$ cat src/rtl/alu_ops_pkg.sv
// alu_ops_pkg: shared op codes, FSM encoding and width defaults for the execute-stage ALU
package alu_ops_pkg;
    localparam int DATA_WIDTH_DEF = 32;
    localparam int SHAMT_WIDTH_DEF = 5;
    typedef enum logic [3:0] {
        OP_AND = 4'b0000,
        OP_OR  = 4'b0001,
        OP_NOR = 4'b0010,
        OP_ADD = 4'b0011,
        OP_SUB = 4'b0100,
        OP_LUI = 4'b0101,
        OP_SLL = 4'b0110,
        OP_SRL = 4'b0111
    } alu_op_e;
    typedef enum logic [1:0] {
        S_IDLE,
        S_SHIFT,
        S_DONE
    } state_e;
endpackage

$ cat src/rtl/alu_serial_shifter.sv
// alu_serial_shifter: one-bit-per-cycle logical shifter with down-counter
// Ports: clk/reset; load captures load_data/load_cnt/dir_right and performs the first step;
// en performs one further step; data_next is the value after the current step; done flags the step that empties the counter
module alu_serial_shifter
    import alu_ops_pkg::*;
#(
    parameter int DATA_WIDTH = DATA_WIDTH_DEF,
    parameter int SHAMT_WIDTH = SHAMT_WIDTH_DEF
) (
    input  logic                   clk,
    input  logic                   reset,
    input  logic                   load,
    input  logic                   dir_right,
    input  logic                   en,
    input  logic [DATA_WIDTH-1:0]  load_data,
    input  logic [SHAMT_WIDTH-1:0] load_cnt,
    output logic [DATA_WIDTH-1:0]  data_next,
    output logic                   done
);
    logic [DATA_WIDTH-1:0] data, src;
    logic [SHAMT_WIDTH-1:0] cnt, cnt_src;
    logic right, step_right;
    // the load edge already performs the first shift, so a shift by k ends k edges after accept
    always_comb begin
        src = load ? load_data : data;
        cnt_src = load ? load_cnt : cnt;
        step_right = load ? dir_right : right;
        data_next = step_right ? {1'b0, src[DATA_WIDTH-1:1]} : {src[DATA_WIDTH-2:0], 1'b0};
        done = (load || en) && cnt_src == SHAMT_WIDTH'(1);
    end
    always_ff @(posedge clk) begin
        if (reset) begin
            data <= '0;
            cnt <= '0;
            right <= 1'b0;
        end else if (load || en) begin
            data <= data_next;
            cnt <= cnt_src - SHAMT_WIDTH'(1);
            if (load) right <= dir_right;
        end
    end
endmodule

$ cat src/rtl/alu_iter_exec.sv
// alu_iter_exec: execute-stage ALU with single-cycle logic/arith ops and iterative SLL/SRL
// Ports: clk/reset; request in_valid/in_ready with alu_operation, operand_a, operand_b, shamt;
// response out_valid/out_ready with registered result, zero, overflow, illegal_op
module alu_iter_exec
    import alu_ops_pkg::*;
#(
    parameter int DATA_WIDTH = DATA_WIDTH_DEF,
    parameter int SHAMT_WIDTH = SHAMT_WIDTH_DEF
) (
    input  logic                   clk,
    input  logic                   reset,
    input  logic                   in_valid,
    output logic                   in_ready,
    input  logic [3:0]             alu_operation,
    input  logic [DATA_WIDTH-1:0]  operand_a,
    input  logic [DATA_WIDTH-1:0]  operand_b,
    input  logic [SHAMT_WIDTH-1:0] shamt,
    output logic                   out_valid,
    input  logic                   out_ready,
    output logic [DATA_WIDTH-1:0]  result,
    output logic                   zero,
    output logic                   overflow,
    output logic                   illegal_op
);
    state_e state, state_next;
    logic accept, start_shift, sh_done, alu_ovf, alu_ill;
    logic [DATA_WIDTH-1:0] sh_next, alu_res, sum, diff;

    assign accept = in_valid && state == S_IDLE;
    assign start_shift = accept && (alu_operation == OP_SLL || alu_operation == OP_SRL) && shamt != '0;

    alu_serial_shifter #(
        .DATA_WIDTH (DATA_WIDTH),
        .SHAMT_WIDTH(SHAMT_WIDTH)
    ) u_shifter (
        .clk      (clk),
        .reset    (reset),
        .load     (start_shift),
        .dir_right(alu_operation == OP_SRL),
        .en       (state == S_SHIFT),
        .load_data(operand_b),
        .load_cnt (shamt),
        .data_next(sh_next),
        .done     (sh_done)
    );

    // single-cycle path; a zero-amount shift passes b straight through
    always_comb begin
        sum = operand_a + operand_b;
        diff = operand_a - operand_b;
        alu_res = '0;
        alu_ovf = 1'b0;
        alu_ill = 1'b0;
        case (alu_operation)
            OP_AND: alu_res = operand_a & operand_b;
            OP_OR:  alu_res = operand_a | operand_b;
            OP_NOR: alu_res = ~(operand_a | operand_b);
            OP_ADD: begin
                alu_res = sum;
                alu_ovf = operand_a[DATA_WIDTH-1] == operand_b[DATA_WIDTH-1] && sum[DATA_WIDTH-1] != operand_a[DATA_WIDTH-1];
            end
            OP_SUB: begin
                alu_res = diff;
                alu_ovf = operand_a[DATA_WIDTH-1] != operand_b[DATA_WIDTH-1] && diff[DATA_WIDTH-1] != operand_a[DATA_WIDTH-1];
            end
            OP_LUI: alu_res = {operand_b[15:0], {(DATA_WIDTH-16){1'b0}}};
            OP_SLL, OP_SRL: alu_res = operand_b;
            default: alu_ill = 1'b1;
        endcase
    end

    always_ff @(posedge clk) begin
        if (reset) state <= S_IDLE;
        else state <= state_next;
    end

    // a shift by one finishes on the accept edge itself and skips SHIFT
    always_comb begin
        state_next = state;
        case (state)
            S_IDLE:  if (in_valid) state_next = (start_shift && !sh_done) ? S_SHIFT : S_DONE;
            S_SHIFT: if (sh_done) state_next = S_DONE;
            S_DONE:  if (out_ready) state_next = S_IDLE;
            default: state_next = S_IDLE;
        endcase
    end

    always_comb begin
        in_ready = state == S_IDLE;
        out_valid = state == S_DONE;
    end

    always_ff @(posedge clk) begin
        if (reset) begin
            result <= '0;
            zero <= 1'b0;
            overflow <= 1'b0;
            illegal_op <= 1'b0;
        end else if (accept && !start_shift) begin
            result <= alu_res;
            zero <= alu_res == '0;
            overflow <= alu_ovf;
            illegal_op <= alu_ill;
        end else if (sh_done) begin
            result <= sh_next;
            zero <= sh_next == '0;
            overflow <= 1'b0;
            illegal_op <= 1'b0;
        end
    end
endmodule
$ cat config.mk
export PLATFORM = ihp-sg13g2
export DESIGN_NAME = alu_iter_exec
export DESIGN_NICKNAME = d
export VERILOG_FILES = /design/src/rtl/alu_ops_pkg.sv /design/src/rtl/alu_serial_shifter.sv /design/src/rtl/alu_iter_exec.sv
export SDC_FILE = /design/constraint.sdc
export NUM_CORES = 1
export LEC_CHECK = 0
export BUFFER_PORTS_ARGS = -buffer_cell sg13g2_buf_2
export CAP_MARGIN = 40
export CORE_ASPECT_RATIO = 0.7
export CORE_MARGIN = 22
export CORE_UTILIZATION = 33
export DETAILED_ROUTE_END_ITERATION = 6
export PLACE_DENSITY = 0.59
export SLEW_MARGIN = 30
export SYNTH_ARGS = -nofsm -noshare
export SYNTH_HDL_FRONTEND = slang
export SYNTH_HIERARCHICAL = 1
export SYNTH_SLANG_ARGS = --single-unit
$ cat constraint.sdc
create_clock -name clk -period 3.2 [get_ports clk]
set_input_delay 0.16 -clock clk [delete_from_list [all_inputs] [get_ports clk]]
set_output_delay 0.16 -clock clk [all_outputs]
set_load 0.02 [all_outputs]
==> impl_metrics.ini, run 1 <==
[run_status]
status = finished, violations left
violations = max-fanout violations

[global_routing]
busiest_layer = Metal2
track_usage_pct = 9.40
grt_start_max_net_pins = 17
grt.metal4_usage_pct = 0.133
grt_pass1_wl_um = 90100
grt_pass1_vias = 12400
antenna_found_initial = 0
grt.overflow.total = 0
metal3_usage_pct = 17.6
grt_util_metal2_pct = 19.8

[sta]
timing.hold.ws_ns = 0.196
post-route-period-util_pct = 91.9
fin_skew_ns = 0.0200
hold_violations = 0
tightestPinTransition_ns = 0.641
rsz0062_at_grt = no
period_minus_slack_ns = 2.94
drv_fanout = 1
tns_ns = 0
worst_slew_margin_rel_pct = 74.4
drv_slew = 0
setup_viol = 0
max_freq_mhz = 340

[power_and_ir_drop]
ir_worst_vdd_mv = 2.70
p_seq_share_pct = 40.1
p_per_area_nw_per_um2 = 157
power_frac_comb_pct = 27.1
power.total_mw = 3.37
p_leak_nw = 2460
p_sw_share_pct = 27.7
power_switching_mw = 0.931
internal_power_mw = 2.43
clockPowerShare_pct = 32.8

[synthesis]
synth.area.top_cells = dfrbpq_1 (19%), mux2_1 (13%), o21ai_1 (7.6%), a21oi_1 (7.1%), nand2_1 (5.8%)
synth_compound_area_share_pct = 22.8
netlist.top_cell.by_area = dfrbpq_1
synth_seq_cells = 75
ys_warn_count = 4
synth-seq-area-share_pct = 18.5
synthMuxAreaShare_pct = 12.5
netlist_area_um2 = 19800
synthSimpleGateAreaFrac_pct = 31.2
yosys.area.top_type_share_pct = 18.5
syn_avg_cell_area_um2 = 12.3
synth_comb_area_leader = simple AND/OR/NAND/NOR gates
netlist_instances = 1616
synth_xor_area_share_pct = 3.52
synth.distinct_cells = 39

[cts]
numCtsBuffers = 17
worstSkewPairLatency_ns = 0.23
cts.repair.resized = 0
cts_setup_buffers = 0
clockRootBuffer = buf_16
cts_max_level = 4
clkTransAtPathRegs_ns = 0.03
cts.path.max_buffers = 2
clkSinkCount = 75
ctsHoldBuffers = 0
cts_tree = done

[die]
rows = 54
die_area_um2 = 83900
taps = 0
core_um2 = 59800
io_pins = 114
die_h_um = 249
start_util_pct = 33.2
dieWidth_um = 337

[worst_setup_path]
start_kind = primary input
worstPathMaxFanout = 8
max_stage_delay_ns = 0.43
worst_path_max_delay_cell = a221oi_1
cp.arrival_ns = 3.04
worst-setup-path-type = primary input to flop
worst_ep_required_time_ns = 3.29
path_cells = buf_2 -> nand2b_1 -> o21ai_1 -> a221oi_1 -> a221oi_1 -> o21ai_1 -> a221oi_1 -> buf_1 -> o21ai_1 -> and2_1 -> a221oi_1 -> o21ai_1 -> nor4_1 -> and4_1 -> a21o_1
endpoint_kind = flop

[routing]
wirelength_um = 61200
first_pass_iters = 5
avgViaCountPerCell = 6.79
wl_per_cell_um = 33.5
drc_errors = 0
drt-initial-drc-count = 726
drtAntennaViolNets = 0
dr_total_vias = 12400

[finish]
drive_gt1_share_pct = 8.97
final_cells = 1828
mostFrequentLayoutCell = o21ai_1
n_antenna_cell = 0
synthToLayoutAreaGrowth_pct = 8.16
final_cell_mix = o21ai_1 (166), buf_1 (160), nand2_1 (158), a21oi_1 (156), nor2_1 (142)
final_cell_area_um2 = 21400
layout.nets = 1902

[worst_hold_path]
hold_path_class = primary input to flop

[place]
postPlaceCellArea_um2 = 20600
dp_cells = 1806
place.gp.congestion = 0.570
dpl.hpwl_um = 51600
portBuffers = 113

[flow_run]
maxCapViolations = 0
stage by stage:
step	setup WS [ns]	util, %
after CTS	0.400	35.9
final	0.258	35.9
after global routing	0.0968	35.9
after floorplan	0.930	-
after global placement	0.300	34.5
after detailed placement	0.184	34.5
cell families (layout without fill, tap and decap cells):
kind of cell    after synthesis  count (layout)
compound gates              443             443
xor+xnor                     48              48
buf+inv                     212             351
flops                        75              75
mux                         137             137
other cells                   2              75
simple gates                699             699
power by group through the flow:
stage	sequential, mW	combinational [mW]	clock, mW
after detailed placement	1.36	0.886	0
after global placement	1.36	0.880	0
final	1.35	0.913	1.11
after global routing	1.35	0.991	1.17
after floorplan	1.36	0.634	0
after CTS	1.35	0.891	1.12
routing by layer:
layer / routed length [µm] / part of all wire, %
Metal2: 26300 / 43
Metal3: 31400 / 51
Metal4: 3070 / 5.0
Metal5: 461 / 0.75
cell usage after synthesis:
library cell,count
and3_1,7
nor2_1,142
nand4_1,27
buf_16,6
nor4_2,7
nand2_2,2
inv_1,42
or2_1,29
xnor2_1,36
or4_1,7
nand2b_2,4
buf_4,21
dfrbpq_1,75
nand3_1,48
nand3b_1,14
nand2b_1,40
a21oi_1,156
and2_1,47
a221oi_1,52
a21o_1,44
buf_1,93
buf_2,26
and4_1,5
a22oi_1,24
o21ai_1,166
nor2_2,2
nor3_2,2
nor3_1,64
nor2b_1,67
a21oi_2,1
buf_8,22
nand2_1,158
tiehi,2
mux2_1,137
or3_1,7
inv_2,2
nor4_1,18
nor2b_2,2
xor2_1,12
state kept, by name, indices dropped and copies added, names as in the netlist:
register / flops
u_shifter/data: 32
state: 2
zero: 1
u_shifter/cnt: 5
overflow: 1
illegal_op: 1
u_shifter/right: 1
result: 32
layout make-up:
cell class,count,area (µm²)
Clock buffer,17,771
Clock inverter,5,27.2
Fill cell,4082,38300
Inverter,44,243
Multi-Input combinational cell,1327,13900
Sequential cell,75,3670
Tie cell,75,544
Timing Repair Buffer,285,2300
final timing paths:
path	from	endpoint	slack, ns	depth (start not counted)
max	operand_b[16]	zero$_SDFFE_PP0P_	0.26	15
min	alu_operation[3]	illegal_op$_SDFFE_PP0P_	0.20	3
max reg2reg	u_shifter/right$_SDFFE_PP0P_	zero$_SDFFE_PP0P_	1.12	10
min reg2reg	illegal_op$_SDFFE_PP0P_	illegal_op$_SDFFE_PP0P_	0.31	2
critical path, delay by kind of cell:
family | cells | cell delay [ns]
compound gates | 9 | 1.76
simple gates | 4 | 0.81
buf+inv | 2 | 0.30
Note: power is estimated with default switching activity, not from simulation.
==> run 2: changes to the inputs <==
SETUP_SLACK_MARGIN = 0.5   (was not set)
SLEW_MARGIN = not set   (was 30)
==> run 2 against run 1 <==
  * Clock skew barely moved
  * Setup slack improved by 0.34 ns
  * Critical path depth rose by 1
  * The run still ends with max-fanout violations unresolved
  * Final cell count grew 1.6%
  * Non-clock buffer count increased by 30
  * Sequential cell count stayed put
  * Largest power group unchanged
  * Hold slack improved by 0.0065 ns
  * Die area stayed put
  * First-iteration DRC count is 1.8% lower
  * Clock power about the same
==> impl_metrics.ini, run 2 (synthesized netlist as in run 1, its figures left out) <==
[sta]
fin_skew_ns = 0.0196
setup_ws_ns = 0.602
tns_ns = 0
hold_violations = 0
tightestPinTransition_ns = 0.651
drv_fanout = 1
drv_slew = 0
worst_slew_margin_rel_pct = 74.1
setup_viol = 0
period_minus_slack_ns = 2.60
post-route-period-util_pct = 81.2
max_freq_mhz = 385
rsz0062_at_grt = no
timing.hold.ws_ns = 0.202

[cts]
ctsHoldBuffers = 0
numCtsBuffers = 17
clockRootBuffer = buf_16
clkSinkCount = 75
cts.path.max_buffers = 2
clkTransAtPathRegs_ns = 0.03
cts_max_level = 4
cts_tree = done
worstSkewPairLatency_ns = 0.23

[finish]
top_regs = result (32), u_shifter/data (32), u_shifter/cnt (5)
n_fill_cell = 4070
multi_input_area_um2 = 13900
drive_gt1_share_pct = 10.1
seqCellArea_um2 = 3670
final_cell_mix = buf_1 (177), o21ai_1 (166), nand2_1 (158), a21oi_1 (154), nor2_1 (140)
synthToLayoutAreaGrowth_pct = 9.67
final_cell_area_um2 = 21700
layout.nets = 1932
final_cells = 1858
mostFrequentLayoutCell = buf_1
n_antenna_cell = 0

[worst_setup_path]
cp.arrival_ns = 2.69
worstPathMaxFanout = 8
start_kind = primary input
worst-setup-path-type = primary input to flop
r2r_slack_ns = 1.14
endpoint_kind = flop
worst_ep_required_time_ns = 3.29

[global_routing]
grt_start_max_net_pins = 17
grt.overflow.total = 0
track_usage_pct = 9.40
grt_pass1_vias = 12400
antenna_found_initial = 0
grt_pass1_wl_um = 90100

[routing]
metal2_length_um = 26500
avgViaCountPerCell = 6.78
dr_total_vias = 12600
drc_errors = 0
dr_wl_metal3_um = 31400
drt-initial-drc-count = 713
drtAntennaViolNets = 0
metal4WireLength_um = 3250
first_pass_iters = 5
wirelength_um = 61600
wl_per_cell_um = 33.2

[place]
dpl.hpwl_um = 51600
dp_slack_ns = 0.184
dp_cells = 1806
postPlaceCellArea_um2 = 20600
portBuffers = 113
place.gp.congestion = 0.570

[die]
io_pins = 114
core_um2 = 59800
die_area_um2 = 83900
die_h_um = 249
dieWidth_um = 337
rows = 54
taps = 0
start_util_pct = 33.2

[run_status]
status = finished, violations left
violations = max-fanout violations

[power_and_ir_drop]
p_per_area_nw_per_um2 = 156
ir_worst_vdd_mv = 2.70
p_leak_nw = 2440

[worst_hold_path]
hold_path_class = primary input to flop

[flow_run]
maxCapViolations = 0
==> run 2: final timing paths <==
kind / start / to / cells past startpoint
worst min register to register: illegal_op$_SDFFE_PP0P_ / illegal_op$_SDFFE_PP0P_ / 2
worst max-delay path: operand_b[13] / zero$_SDFFE_PP0P_ / 16
worst min-delay path: alu_operation[3] / illegal_op$_SDFFE_PP0P_ / 3
worst max register to register: u_shifter/right$_SDFFE_PP0P_ / zero$_SDFFE_PP0P_ / 10
==> run 2: repair_timing <==
| action | in CTS | in global routing |
|---|---|---|
| setup buffers | 2 | 28 |
| endpoints found under the hold margin | 0 | 0 |
| pin swaps | 1 | 23 |
| setup endpoints to repair | 1 | 4 |
| gates resized for setup | 0 | 13 |
==> run 2: area by class of cell <==
cell class / count / area share [%]
Tie cell: 75 / 2.50
Timing Repair Buffer: 315 / 11.7
Clock inverter: 5 / 0.125
Clock buffer: 17 / 3.55
Sequential cell: 75 / 16.9
Inverter: 44 / 1.12
Multi-Input combinational cell: 1327 / 64.1
==> run 2: metrics by stage <==
| step | total power, mW | util [%] |
|---|---|---|
| final | 3.39 | 36.4 |
| after CTS | 3.36 | 35.9 |
| after global placement | 2.24 | 34.5 |
| after floorplan | 2.00 | - |
| after global routing | 3.53 | 36.4 |
| after detailed placement | 2.24 | 34.5 |
==> run 2: per-layer routing <==
metal / vias up / share of wire, % / track usage (%)
Metal5: - / 0.74 / 0.200
Metal4: 17 / 5.3 / 0.128
Metal3: 538 / 51 / 17.6
Metal2: 5898 / 43 / 19.8
Metal1: 6136 / - / -
==> run 2: worst max-delay path, cell delays in order <==
cell	delay, ns
buf_2	0.12
buf_2	0.15
nor2_1	0.07
nor4_1	0.21
a21oi_1	0.18
nor4_2	0.25
a221oi_1	0.19
buf_2	0.14
o21ai_1	0.20
nand4_1	0.17
nand4_1	0.07
buf_4	0.11
mux2_1	0.16
o21ai_1	0.25
and2_1	0.15
a21o_1	0.10
==> run 2: power breakdown <==
part	internal [mW]	total [mW]	switching [mW]
clock	0.769	1.10	0.332
combinational	0.355	0.938	0.582
sequential	1.33	1.35	0.0241
